### config.mk
export PLATFORM = asap7
export DESIGN_NAME = arbitro_rr_fifo_flat
export DESIGN_NICKNAME = d
export VERILOG_FILES = /design/src/rtl/arbitro_rr_fifo_pkg.sv /design/src/rtl/arbitro_rr_fifo_if.sv /design/src/rtl/arbitro_rr_fifo_rr_priority.sv /design/src/rtl/arbitro_rr_fifo.sv /design/src/flat_wrapper.sv
export SDC_FILE = /design/constraint.sdc
export NUM_CORES = 1
export LEC_CHECK = 0
export ABC_CLOCK_PERIOD_IN_PS = 185
export BUFFER_PORTS_ARGS = -buffer_cell BUFx2_ASAP7_75t_R
export CORE_MARGIN = 2
export CORE_UTILIZATION = 46
export CORNER = BC
export CTS_BUF_LIST = BUFx16f_ASAP7_75t_R
export CTS_CLUSTER_SIZE = 20
export DETAILED_ROUTE_END_ITERATION = 8
export HOLD_SLACK_MARGIN = 10.0
export MAX_ROUTING_LAYER = M5
export PLACE_DENSITY = 0.78
export REMOVE_ABC_BUFFERS = 1
export SLEW_MARGIN = 30
export SYNTH_ARGS = -nofsm -noshare
export SYNTH_HDL_FRONTEND = slang
export SYNTH_SLANG_ARGS = --single-unit
export TNS_END_PERCENT = 100
### constraint.sdc
# times in ps, capacitances in fF
create_clock -name clk -period 185 [get_ports clk]
set_input_delay 37 -clock clk [delete_from_list [all_inputs] [get_ports clk]]
set_output_delay 37 -clock clk [all_outputs]
set_load 5 [all_outputs]
### src/rtl/arbitro_rr_fifo_pkg.sv
// Shared definitions for the round-robin FIFO arbiter: word geometry,
// port vector types and small decode helpers.
package arbitro_rr_fifo_pkg;

  localparam int DATA_W   = 6;
  localparam int N_PORTS  = 4;
  localparam int PORT_W   = 2;
  localparam int DEST_LSB = 4;

  typedef logic [PORT_W-1:0]  port_idx_t;
  typedef logic [N_PORTS-1:0] port_vec_t;
  typedef logic [DATA_W-1:0]  word_t;

  // Destination output FIFO carried inside a word.
  function automatic port_idx_t dest_of(input word_t w);
    return w[DEST_LSB +: PORT_W];
  endfunction

  // Index to one-hot port vector.
  function automatic port_vec_t onehot(input port_idx_t i);
    return port_vec_t'(1) << i;
  endfunction

endpackage

### src/rtl/arbitro_rr_fifo_if.sv
// FIFO-side bus of the arbiter: input bank pop/empty/data and output bank
// push/full/data. master = arbiter, slave = FIFO bank.
interface arbitro_rr_fifo_if;
  import arbitro_rr_fifo_pkg::*;

  port_vec_t                   in_empty;
  logic [N_PORTS*DATA_W-1:0]   in_data;
  port_vec_t                   pop;
  port_vec_t                   out_alm_full;
  port_vec_t                   out_full;
  port_vec_t                   push;
  word_t                       data_out;

  modport master (
    input  in_empty, in_data, out_alm_full, out_full,
    output pop, push, data_out
  );

  modport slave (
    output in_empty, in_data, out_alm_full, out_full,
    input  pop, push, data_out
  );

endinterface

### src/rtl/arbitro_rr_fifo_rr_priority.sv
// Combinational round-robin picker: first set request bit after the last
// granted index, scanning upward and wrapping 3 -> 0.
module rr_priority
  import arbitro_rr_fifo_pkg::*;
(
  input  port_vec_t req,
  input  port_idx_t last,
  output port_vec_t gnt,
  output port_idx_t idx
);

  port_idx_t cand;
  logic      found;

  // Scan last+1 .. last+4 (mod 4) and keep the first requester found.
  always_comb begin
    // NOTE: every output of this block gets a default before the loop; a
    // path that leaves one unassigned would infer a latch.
    gnt   = '0;
    idx   = last;
    found = 1'b0;
    cand  = last;
    for (int i = 1; i <= N_PORTS; i++) begin
      // NOTE: blocking assignments here, so cand is usable on the next line
      // within the same evaluation.
      cand = last + port_idx_t'(i);
      if (!found && req[cand]) begin
        found = 1'b1;
        gnt   = onehot(cand);
        idx   = cand;
      end
    end
  end

endmodule

### src/rtl/arbitro_rr_fifo.sv
// Round-robin arbiter moving words from the input FIFO bank to the output
// FIFO bank. Stage 0 picks and registers a pop, stage 1 remembers which port
// was popped, stage 2 captures the word and pushes it to its destination.
module arbitro_rr_fifo
  import arbitro_rr_fifo_pkg::*;
(
  input  logic               clk,
  input  logic               reset,
  input  logic               enable,
  arbitro_rr_fifo_if.master  bus,
  output port_idx_t          grant,
  output logic               error,
  output logic               idle
);

  port_vec_t req;
  port_vec_t win_vec;
  port_idx_t win_idx;
  logic      valid1;
  port_idx_t idx_q;
  word_t     in_word;
  logic      valid2;

  // Any almost_full output blocks all pops: the threshold leaves room for the
  // two words that may already be in flight.
  assign req = ~bus.in_empty & {N_PORTS{enable}} & {N_PORTS{~|bus.out_alm_full}};

  rr_priority u_prio (
    .req  (req),
    .last (grant),
    .gnt  (win_vec),
    .idx  (win_idx)
  );

  // Stage 0 pop register and stage 1 record of the popped port.
  always_ff @(posedge clk) begin
    if (reset) begin
      bus.pop <= '0;
      grant   <= port_idx_t'(N_PORTS - 1);
      valid1  <= 1'b0;
      idx_q   <= '0;
    end else begin
      // NOTE: state updates use non-blocking assignments so every flop in the
      // pipeline samples the pre-edge values of the others.
      bus.pop <= win_vec;
      if (|req) grant <= win_idx;
      valid1  <= |bus.pop;
      idx_q   <= grant;
    end
  end

  // The FIFO presents the popped word one cycle after pop.
  assign in_word = bus.in_data[int'(idx_q)*DATA_W +: DATA_W];

  // Stage 2: capture the word and push it to its destination FIFO; the data
  // bus holds its last value while nothing is pushed.
  always_ff @(posedge clk) begin
    if (reset) begin
      bus.push     <= '0;
      bus.data_out <= '0;
    end else if (valid1) begin
      bus.push     <= onehot(dest_of(in_word));
      bus.data_out <= in_word;
    end else begin
      bus.push     <= '0;
    end
  end

  assign valid2 = |bus.push;

  // Sticky overflow flag: a push landed on a full output FIFO.
  always_ff @(posedge clk) begin
    if (reset) begin
      error <= 1'b0;
    end else if (|(bus.push & bus.out_full)) begin
      error <= 1'b1;
    end
  end

  assign idle = ~|bus.pop & ~valid1 & ~valid2 & &bus.in_empty;

endmodule

### src/flat_wrapper.sv
// flat-port wrapper written by rule: the top's interface ports become plain ports
module arbitro_rr_fifo_flat import arbitro_rr_fifo_pkg::*;
  (clk, reset, enable, grant, error, idle, bus_in_empty, bus_in_data, bus_out_alm_full, bus_out_full, bus_pop, bus_push, bus_data_out);
  arbitro_rr_fifo_if bus_i ();
  input  logic clk;
  input  logic reset;
  input  logic enable;
  output port_idx_t grant;
  output logic error;
  output logic idle;
  input wire logic [$bits(bus_i.in_empty)-1:0] bus_in_empty;
  input wire logic [$bits(bus_i.in_data)-1:0] bus_in_data;
  input wire logic [$bits(bus_i.out_alm_full)-1:0] bus_out_alm_full;
  input wire logic [$bits(bus_i.out_full)-1:0] bus_out_full;
  output wire logic [$bits(bus_i.pop)-1:0] bus_pop;
  output wire logic [$bits(bus_i.push)-1:0] bus_push;
  output wire logic [$bits(bus_i.data_out)-1:0] bus_data_out;
  assign bus_i.in_empty = bus_in_empty;
  assign bus_i.in_data = bus_in_data;
  assign bus_i.out_alm_full = bus_out_alm_full;
  assign bus_i.out_full = bus_out_full;
  assign bus_pop = bus_i.pop;
  assign bus_push = bus_i.push;
  assign bus_data_out = bus_i.data_out;
  arbitro_rr_fifo u_core (.clk(clk), .reset(reset), .enable(enable), .bus(bus_i), .grant(grant), .error(error), .idle(idle));
endmodule
Word level (Yosys, flattened, before mapping)
Cells that the tools add are included.
Word-level totals
  bits in registers: 20
  input port bits: 39
  output and inout port bits: 18
  logic and storage cells: 66
Cells by class
  $add $sub $neg: 3
  multipliers: 1
  $lt $le $gt $ge: 4
  shift-type cells: 6
  muxes and demuxes: 18
  bitwise operators: 10
  reductions and logical operators: 17
Operators with widths (count)
  $shiftx A24 B32 Y6: 1
  $reduce_or A4 Y1: 5
  $shl A1 B2 Y4 const A: 5
  $mux W4: 4
  $and A4 B4 Y4: 3
  $lt A2 B3 Y1 const B: 4
  $bmux W1 S2: 4
  $mux W1: 7
  $mux W2: 3
  $logic_not A1 Y1: 5
  $add A2 B2 Y2 const B: 2
  $mul A2 B2 Y4 const B: 1
  $not A4 Y4: 1
  $reduce_and A4 Y1: 1
  $and A1 B1 Y1: 3
  $logic_and A1 B1 Y1: 3
  $not A1 Y1: 3
  $reduce_and A3 Y1: 1
  $reduce_bool A3 Y1: 1
  $add A2 B1 Y2 const B: 1
  $reduce_or A2 Y1: 1

Logic depth before layout (Yosys ltp)
Gate-level depths: netlist of run 1.
  word-level depth: 16
  gate-level depth with buffers: 8
  gate-level depth less buffers: 6

Modules after synthesis
Synthesis of run 1 repeated with hierarchy kept, for this count alone.
Unflattened totals
  cells, all modules: 163
  area, all modules: 18.400 µm²
By module, submodules not included
  arbitro_rr_fifo: instances 1, cells each 131, area an instance 15.119 µm², seq. area each 5.832 µm²
  rr_priority: instances 1, cells each 32, area an instance 3.280 µm², seq. area each 0.000 µm²

Worst setup path after synthesis of run 1
OpenSTA, ideal clock, no wires.
  path type: input to register
  from: input port bus_out_alm_full[1]
  to: register u_core.grant[1]
  library setup time: 8.8 ps
  arrival: 199.2 ps
  required time: 176.2 ps
  path slack: -23.1 ps
  cell stages on the path: 8
  path buffers: 2
  cells stage by stage: OR4x1 BUFx6f OR3x1 BUFx6f OA211x2 OA22x2 AND2x2 OR3x2
On the way
  cells in the longest elaborated chain, start to end: 16
  elaborated cells on any way between the ends: 26
  classes of those cells: mux: 13; bitwise: 2; reduce/logical: 11
RTL lines
  start: declaration: RTL line flat_wrapper.sv:13  | input wire logic [$bits(bus_i.out_alm_full)-1:0] bus_out_alm_full;
  $reduce_or A4 Y1 (*): RTL line arbitro_rr_fifo.sv:26  | assign req = ~bus.in_empty & {N_PORTS{enable}} & {N_PORTS{~|bus.out_alm_full}};
  $logic_not A1 Y1 (*): RTL line arbitro_rr_fifo.sv:26
  $and A4 B4 Y4 (*): RTL line arbitro_rr_fifo.sv:26
  $bmux W1 S2: RTL line arbitro_rr_fifo_rr_priority.sv:27  | if (!found && req[cand]) begin
  $mux W1 (implied by the code): RTL line arbitro_rr_fifo_rr_priority.sv:27
  $mux W1: RTL line arbitro_rr_fifo_rr_priority.sv:27
  $logic_not A1 Y1: RTL line arbitro_rr_fifo_rr_priority.sv:27
  $logic_and A1 B1 Y1: RTL line arbitro_rr_fifo_rr_priority.sv:27
  $mux W1: RTL line arbitro_rr_fifo_rr_priority.sv:27
  $logic_not A1 Y1: RTL line arbitro_rr_fifo_rr_priority.sv:27
  $logic_and A1 B1 Y1: RTL line arbitro_rr_fifo_rr_priority.sv:27
  $mux W1: RTL line arbitro_rr_fifo_rr_priority.sv:27
  $logic_not A1 Y1: RTL line arbitro_rr_fifo_rr_priority.sv:27
  $logic_and A1 B1 Y1: RTL line arbitro_rr_fifo_rr_priority.sv:27
  $not A1 Y1 (no line)
  $reduce_and A3 Y1 (no line)
  end signal: assignment: RTL line arbitro_rr_fifo.sv:39  | grant <= port_idx_t'(N_PORTS - 1);
  end signal: assignment: RTL line arbitro_rr_fifo.sv:46  | if (|req) grant <= win_idx;
  end: declaration: RTL line arbitro_rr_fifo.sv:11  | output port_idx_t grant,
Mark *: on every way between the ends. The rest lies on a longest branch, timed or not. The select of a mux whose other input is x is not followed.
A chain may end at the register's enable or synchronous reset.

Final worst setup path of run 1
  from: register, netlist name u_core.bus.pop[2]
  to: output port idle
On the way
  cells in the longest elaborated chain, start to end: 5
RTL lines
  $reduce_or A4 Y1: RTL line arbitro_rr_fifo.sv:80  | assign idle = ~|bus.pop & ~valid1 & ~valid2 & &bus.in_empty;
  $logic_not A1 Y1: RTL line arbitro_rr_fifo.sv:80
  $and A1 B1 Y1 (3 in series): RTL line arbitro_rr_fifo.sv:80
  end: declaration: RTL line flat_wrapper.sv:10  | output logic idle;
Every way passes these cells.

==> summary.md, run 1 <==
| Metric | Value |
|---|---|
| Layout overhead on the synthesized area | `35.2%` |
| Fin crit share | `1.03` |
| Post-synthesis cell count | `180` |
| DRC viols | `0` |
| Gr usage total | `0.0679` |
| CP peak stage delay | `38 ps` |
| Max Slew Vio Count | `0` |
| VDD IR-drop max | `5.32 mV` |
| Post-CTS Hold Fix Bufs | `0` |
| Port bufs | `56` |
| Full die area | `114 sq um` |
| Failing checks | `setup timing` |
| Fin. Hold Viols | `0` |
| Row count | `24` |
| Pre-antenna DRT Iters | `3` |
| Switch share | `0.289` |
| Sequence of cells on the critical path | `AND4x1, AND4x1, AND4x1, BUFx3` |
| Register area share after synthesis | `0.284` |
| Combinational power share | `0.362` |
| # fillers | `251` |
| Nature of the critical path startpoint | `flop` |
| CTS Buf Count | `3` |
| Worst slew margin | `0.797` |
| Most used cells in the layout excluding fill and tap cells | `BUFx2, INVx1, OA211x2, BUFx3, DFFHQNx1` |
| CTS clk-pin slew, worst paths | `8 ps` |
| P_int | `0.445 mW` |
| Arrival @ worst endpoint | `154 ps` |
| WL/cell | `1.66 um` |
| Status | `finished with violations` |
| Final min period | `191 ps` |
| Skew-Pair Late Insertion Delay | `28 ps` |
| Crit-path most repeated cell | `AND4x1` |
| GP Congestion | `0.579` |
| Clk root buf | `BUFx16f` |
| TritonCTS Sinks | `20` |
| Cell variety after synth | `31` |
| Vias/cell | `6.24` |
| Violation count after the first detailed-route iteration | `60` |
| Post-Syn Area | `20.5 sq um` |
| Clk pwr share | `0.333` |
| DP Worst Slack | `-30.2 ps` |
| Dpl hpwl | `417 um` |
| Initial core utilization | `0.481` |
| Min-delay worst type | `in2reg` |
| Routed WL | `491 um` |
| Yosys top cell area share | `0.284` |
| Max cap viols | `0` |
| Layout Skew | `1.38 ps` |
| Critical Path RT | `148 ps` |
| Die height | `10.7 um` |
| Io pins | `57` |
| Synth Area per Inst | `0.114 sq um` |
| Overall Power | `0.626 mW` |
| RSZ-0062 raised after global routing | `true` |
| First-pass GRT wire length | `775 um` |
| Slew @ Worst Pin | `65.0 ps` |
| Fraction of layout cells with a size suffix above 1 | `0.508` |
| Synthesis-stage register bit count | `20` |
| Largest net degree at the start of global routing | `15` |
| Ys async rst share | `0` |
| Hold slack | `27.5 ps` |
| CP delay by family, top | `simple AND/OR/NAND/NOR gates` |
| Crit path max-delay cell type | `DFFHQNx1` |
| LEAKAGE | `19.6 nW` |
| Largest area contributor in the netlist | `DFFHQNx1` |
| Max H-tree Level | `1` |
| Ranking of synthesized cells by area | `DFFHQNx1, OA211x2, INVx1` |
| Antenna fix cells | `0` |
| Final setup fails | `1` |
| Crit path max fanout | `2` |
| Most used DFF post-synth | `DFFHQNx1` |
| Core area | `42.7 sq um` |
| Power density cells | `22500 nW/um^2` |
| Share of power burned in registers | `0.306` |
| Final ANT Viol Nets | `0` |
| Critical path class | `reg2out` |
| Die X | `10.7 um` |
| Buf/Inv on CP | `1` |
| Max Buffers Root-to-Sink | `2` |
| Vias in the first global route | `1688` |
| Final WS setup | `-5.50 ps` |
| CTS tree | `done` |
| Commonest non-fill, non-tap cell in the layout | `BUFx2` |
| Net Sw Power | `0.181 mW` |
| Fmax | `5250 MHz` |
| Synth warnings | `1` |
| Grt total ovfl | `0` |
| Crit. End Element | `output pin` |
| Routed vias | `1847` |
| Nets | `289` |
worst paths after layout:
| kind | slack, ps | from | to | depth (start not counted) |
|---|---|---|---|---|
| worst max-delay path | -6 | u_core.bus.pop[2] | idle | 4 |
| worst min-delay path | 28 | reset | u_core.idx_q[1] | 2 |
| worst max register to register | 10 | u_core.grant[0] | u_core.bus.pop[1] | 6 |
| worst min register to register | 52 | u_core.bus.data_out[3] | u_core.bus.data_out[3] | 2 |
routing by layer:
metal  share of wire  global-route usage  vias to the layer above  wire, um
M1                 -                   -                      754         -
M2              0.37               0.110                      945       180
M6                 0                   -                        0         0
M3              0.44              0.0960                      118       216
M7                 0                   -                        -         0
M5             0.084              0.0317                        0        41
M4              0.11              0.0179                       30        52
timing repair:
action / in CTS / in global routing
endpoints found under the setup margin: 2 / 2
gates cloned: 0 / 0
setup buffers: 0 / 2
hold endpoints to repair: 0 / 0
resized for setup: 6 / 4
pin swaps: 6 / 5
Yosys cell counts, drive strengths merged, types with 4 or more instances:
library cell	count
INV	38
OA211	21
DFFHQN	20
AO21	13
BUF	12
NOR2	12
AND3	11
NAND2	11
AND4	7
OR3	7
OA21	5
AND2	4
OAI21	4
OR4	4
power by group through the flow:
stage	clock (mW)	combinational, mW	sequential [mW]
2_1_floorplan	0	0.139	0.211
4_1_cts	0.211	0.224	0.191
3_3_place_gp	0	0.222	0.195
6_report	0.208	0.226	0.191
3_5_place_dp	0	0.223	0.195
5_1_grt	0.215	0.235	0.192
final cells by class:
class,instances,area [sq um],area share
clock buffer,3,0.962,0.0347
inverter,38,1.69,0.0609
multi-input combinational,110,11.6,0.416
sequential,20,5.83,0.210
tap,48,1.40,0.0504
timing repair buffer,77,6.31,0.227
kinds of logic (layout without fill, tap and decap cells):
| group | count (synthesis) | in the layout | share of synthesized area |
|---|---|---|---|
| and+or+nand+nor | 59 | 59 | 0.278 |
| buffers and inverters | 50 | 118 | 0.153 |
| DFF | 20 | 20 | 0.284 |
| xor gates and xnor gates | 1 | 1 | 0.00781 |
| AOI/OAI and AO/OA | 50 | 50 | 0.278 |
worst register-to-register path, stage by stage, from the launching register on:
cell	delay, ps
DFFHQNx1	41
INVx1	19
AND3x1	18
OA211x2	22
OA211x2	22
AO21x1	18
AO33x2	30
registers in the layout (all words and copies together) (netlist names):
| register | count |
|---|---|
| u_core.bus.data_out | 6 |
| u_core.bus.pop | 4 |
| u_core.bus.push | 4 |
| u_core.error | 1 |
| u_core.grant | 2 |
| u_core.idx_q | 2 |
| u_core.valid1 | 1 |
through the flow:
stage	util	setup TNS (ps)	instances	cell area (sq um)
final	0.650	-5.50	296	27.8
after global routing	0.650	-11.9	296	27.8
after CTS	0.644	-8.13	294	27.5
after detailed placement	0.619	-115	291	26.4
after global placement	0.619	-113	291	26.4
after floorplan	-	-253	168	19.1
Note: power is estimated with default switching activity, not from simulation.
==> inputs of run 2 (changes only) <==
--- a/config.mk
+++ b/config.mk
@@ -13,7 +13,7 @@
 export CTS_BUF_LIST = BUFx16f_ASAP7_75t_R
 export CTS_CLUSTER_SIZE = 20
 export DETAILED_ROUTE_END_ITERATION = 8
-export HOLD_SLACK_MARGIN = 10.0
+export HOLD_SLACK_MARGIN = 15.0
 export MAX_ROUTING_LAYER = M5
 export PLACE_DENSITY = 0.78
 export REMOVE_ABC_BUFFERS = 1
==> constraint.sdc (replaced) <==
# times in ps, capacitances in fF
create_clock -name clk -period 185 [get_ports clk]
set_input_delay 27.75 -clock clk [delete_from_list [all_inputs] [get_ports clk]]
set_output_delay 27.75 -clock clk [all_outputs]
set_load 0.5 [all_outputs]
==> run 2 against run 1 <==
Cell count shrank 1.4%. Largest power group unchanged. Worst setup slack gained 12 ps. Design area shrank 1.9%. Flip-flop and latch count is the same. Critical path depth is the same. The run now ends clean. Core utilization shrank 1.3 points. Power shrank 1.6%. Register-to-register slack gained 3 ps. Count of clock-buffer cells in the layout is the same. Clock skew shrank 0.52 ps.
==> summary.md, run 2 (synthesized netlist as in run 1, its figures left out) <==
| Metric | Value |
|---|---|
| Max FFs per register | `6 (unchanged)` |
| M2 usage | `0.107 (-0.00319)` |
| Worst slew margin | `0.804 (+0.00708)` |
| Skew-Pair Late Insertion Delay | `28 ps (about the same)` |
| Combinational power share | `0.345 (-0.017)` |
| RSZ-0062 raised after global routing | `false` |
| P_int | `0.443 mW (-0.48%)` |
| CTS clk-pin slew, worst paths | `8 ps (about the same)` |
| Worst R2R Path Depth | `6 (unchanged)` |
| Violation count after the first detailed-route iteration | `83 (+38%)` |
| Reg-to-reg startpoint | `u_core.grant[0]` |
| Vias/cell | `6.04 (-3.1%)` |
| Share of power burned in registers | `0.310 (+0.004)` |
| Status | `complete, no violations` |
| Cell depth of the worst hold path | `3 (+1)` |
| Final ANT Viol Nets | `0 (unchanged)` |
| Max Buffers Root-to-Sink | `2 (unchanged)` |
| Hold Crit Start | `reset` |
| Nature of the critical path startpoint | `flop` |
| Layout overhead on the synthesized area | `32.6%` |
| Max Slew Vio Count | `0 (unchanged)` |
| Cells after DPL | `287 (-1.4%)` |
| Crit path max fanout | `2 (unchanged)` |
| R2r endpoint | `u_core.bus.pop[1]` |
| Die X | `10.7 um (unchanged)` |
| Routed WL | `472 um (-3.9%)` |
| Grt total ovfl | `0 (unchanged)` |
| WL/cell | `1.62 um (-2.6%)` |
| DP Worst Slack | `-23.4 ps (+6.77 ps)` |
| Overall Power | `0.616 mW (-1.6%)` |
| Nets | `284 (-1.7%)` |
| Sequence of cells on the critical path | `AND4x1, AND4x1, AND4x1, BUFx2` |
| Hold slack | `24.6 ps (-2.94 ps)` |
| Slew @ Worst Pin | `62.7 ps (-2.27 ps)` |
| # fillers | `242 (-3.6%)` |
| Antenna fix cells | `0 (unchanged)` |
| Die height | `10.7 um (unchanged)` |
| LEAKAGE | `18.9 nW (-3.2%)` |
| CTS Buf Count | `3 (unchanged)` |
| Min-delay worst type | `in2reg` |
| CP peak stage delay | `39 ps (about the same)` |
| GRT busiest layer | `M2` |
| Vias in the first global route | `1656 (-1.9%)` |
| Initial core utilization | `0.481 (unchanged)` |
| CP delay by family, top | `simple AND/OR/NAND/NOR gates` |
| Clk root buf | `BUFx16f` |
| Routed vias | `1765 (-4.4%)` |
| Clk pwr share | `0.345 (+0.012)` |
| Layout Skew | `0.853 ps (-0.525 ps)` |
| Crit path max-delay cell type | `DFFHQNx1` |
| Port bufs | `56 (unchanged)` |
| Io pins | `57 (unchanged)` |
| TritonCTS Sinks | `20 (unchanged)` |
| Largest net degree at the start of global routing | `15 (unchanged)` |
| Core area | `42.7 sq um (unchanged)` |
| Max cap viols | `0 (unchanged)` |
| Power density cells | `22600 nW/um^2 (+0.38%)` |
| CTS tree | `done` |
| Post-CTS Hold Fix Bufs | `0 (unchanged)` |
| Critical Path RT | `157 ps (+9 ps)` |
| Largest Register | `u_core.bus.data_out` |
| Fin cells | `292 (-1.4%)` |
| Switch share | `0.281 (-0.00787)` |
| Row count | `24 (unchanged)` |
| GRT M4 Usage | `0.0204 (+0.00251)` |
| Fin crit share | `0.963 (-0.0666)` |
| Fin. Hold Viols | `0 (unchanged)` |
| Critical path class | `reg2out` |
| GP Congestion | `0.567 (-2.1%)` |
| Regs by FF count | `u_core.bus.data_out x6, u_core.bus.pop x4, u_core.bus.push x4` |
| Buf/Inv on CP | `1 (unchanged)` |
| Setup_tns | `0 ps (+5.50 ps)` |
| Max H-tree Level | `1 (unchanged)` |
| Most used cells in the layout excluding fill and tap cells | `BUFx2, INVx1, OA211x2, DFFHQNx1, AO21x1` |
| Commonest non-fill, non-tap cell in the layout | `BUFx2` |
| Crit. End Element | `output pin` |
| Net Sw Power | `0.173 mW (-4.3%)` |
| Final WS setup | `6.81 ps (+12.3 ps)` |
| Worst R2R Setup Slack | `13 ps (+3 ps)` |
| Fraction of layout cells with a size suffix above 1 | `0.500 (-0.00806)` |
| Dpl hpwl | `407 um (-2.3%)` |
| Arrival @ worst endpoint | `150 ps (-3 ps)` |
| Hold EP | `u_core.idx_q[1]` |
| VDD IR-drop max | `6.80 mV (+28%)` |
| M3 usage | `0.0936 (-0.00246)` |
| Final min period | `178 ps (-12.3 ps)` |
| Gr usage total | `0.0655 (-0.00244)` |
| Full die area | `114 sq um (unchanged)` |
| Final setup fails | `0 (-1)` |
| DRC viols | `0 (unchanged)` |
| First-pass GRT wire length | `742 um (-4.3%)` |
| Crit-path most repeated cell | `AND4x1` |
| Fmax | `5610 MHz (+6.9%)` |
| Pre-antenna DRT Iters | `4 (+1)` |
## run 2: final cells by class
cell class	instances	area, sq um	area share
flip-flops and latches	20	5.83	0.214
multi-input cells	110	11.6	0.425
clock inverters	1	0.0583	0.00214
well taps	48	1.40	0.0514
clock buffers	3	0.962	0.0354
repair buffers	72	5.72	0.210
inverters	38	1.69	0.0621
## run 2: per-layer routing
| metal | up-vias | wire length [um] |
|---|---|---|
| M1 | 745 | - |
| M2 | 876 | 170 |
| M3 | 116 | 215 |
| M4 | 28 | 53 |
| M5 | 0 | 33 |
| M6 | 0 | 0 |
| M7 | - | 0 |
## run 2: power by group through the flow
| stage | Clock (mW) | Combinational [mW] | Sequential, mW |
|---|---|---|---|
| finish | 0.212 | 0.213 | 0.191 |
| global route | 0.219 | 0.221 | 0.192 |
| CTS | 0.214 | 0.212 | 0.191 |
| detailed placement | 0 | 0.212 | 0.195 |
| global placement | 0 | 0.211 | 0.195 |
| floorplan | 0 | 0.130 | 0.211 |
## run 2: worst max-delay path by stage
stage                        startpoint  slack, ps  depth (start not counted)                 to
floorplan               u_core.grant[0]        -35                          6  u_core.bus.pop[1]
finish                u_core.bus.pop[3]          7                          4               idle
global route          u_core.bus.pop[1]          2                          4               idle
CTS                   u_core.bus.pop[3]          2                          4               idle
detailed placement  bus_out_alm_full[1]        -23                          8    u_core.grant[1]
global placement    bus_out_alm_full[1]        -23                          8    u_core.grant[1]
## run 2: per-stage QoR
stage               utilization  instance area (sq um)
finish                    0.638                   27.2
global route              0.638                   27.2
CTS                       0.636                   27.1
detailed placement        0.612                   26.1
global placement          0.612                   26.1
floorplan                     -                   19.1
## run 2: tightest hold or removal path, stage by stage
cell and delay (ps):
BUFx2 11, BUFx3 16, NOR2x1 7
## run 2: timing repair
action,in CTS,in global routing
setup buffers,0,1
gates resized for setup,0,0
setup endpoints to repair,0,1
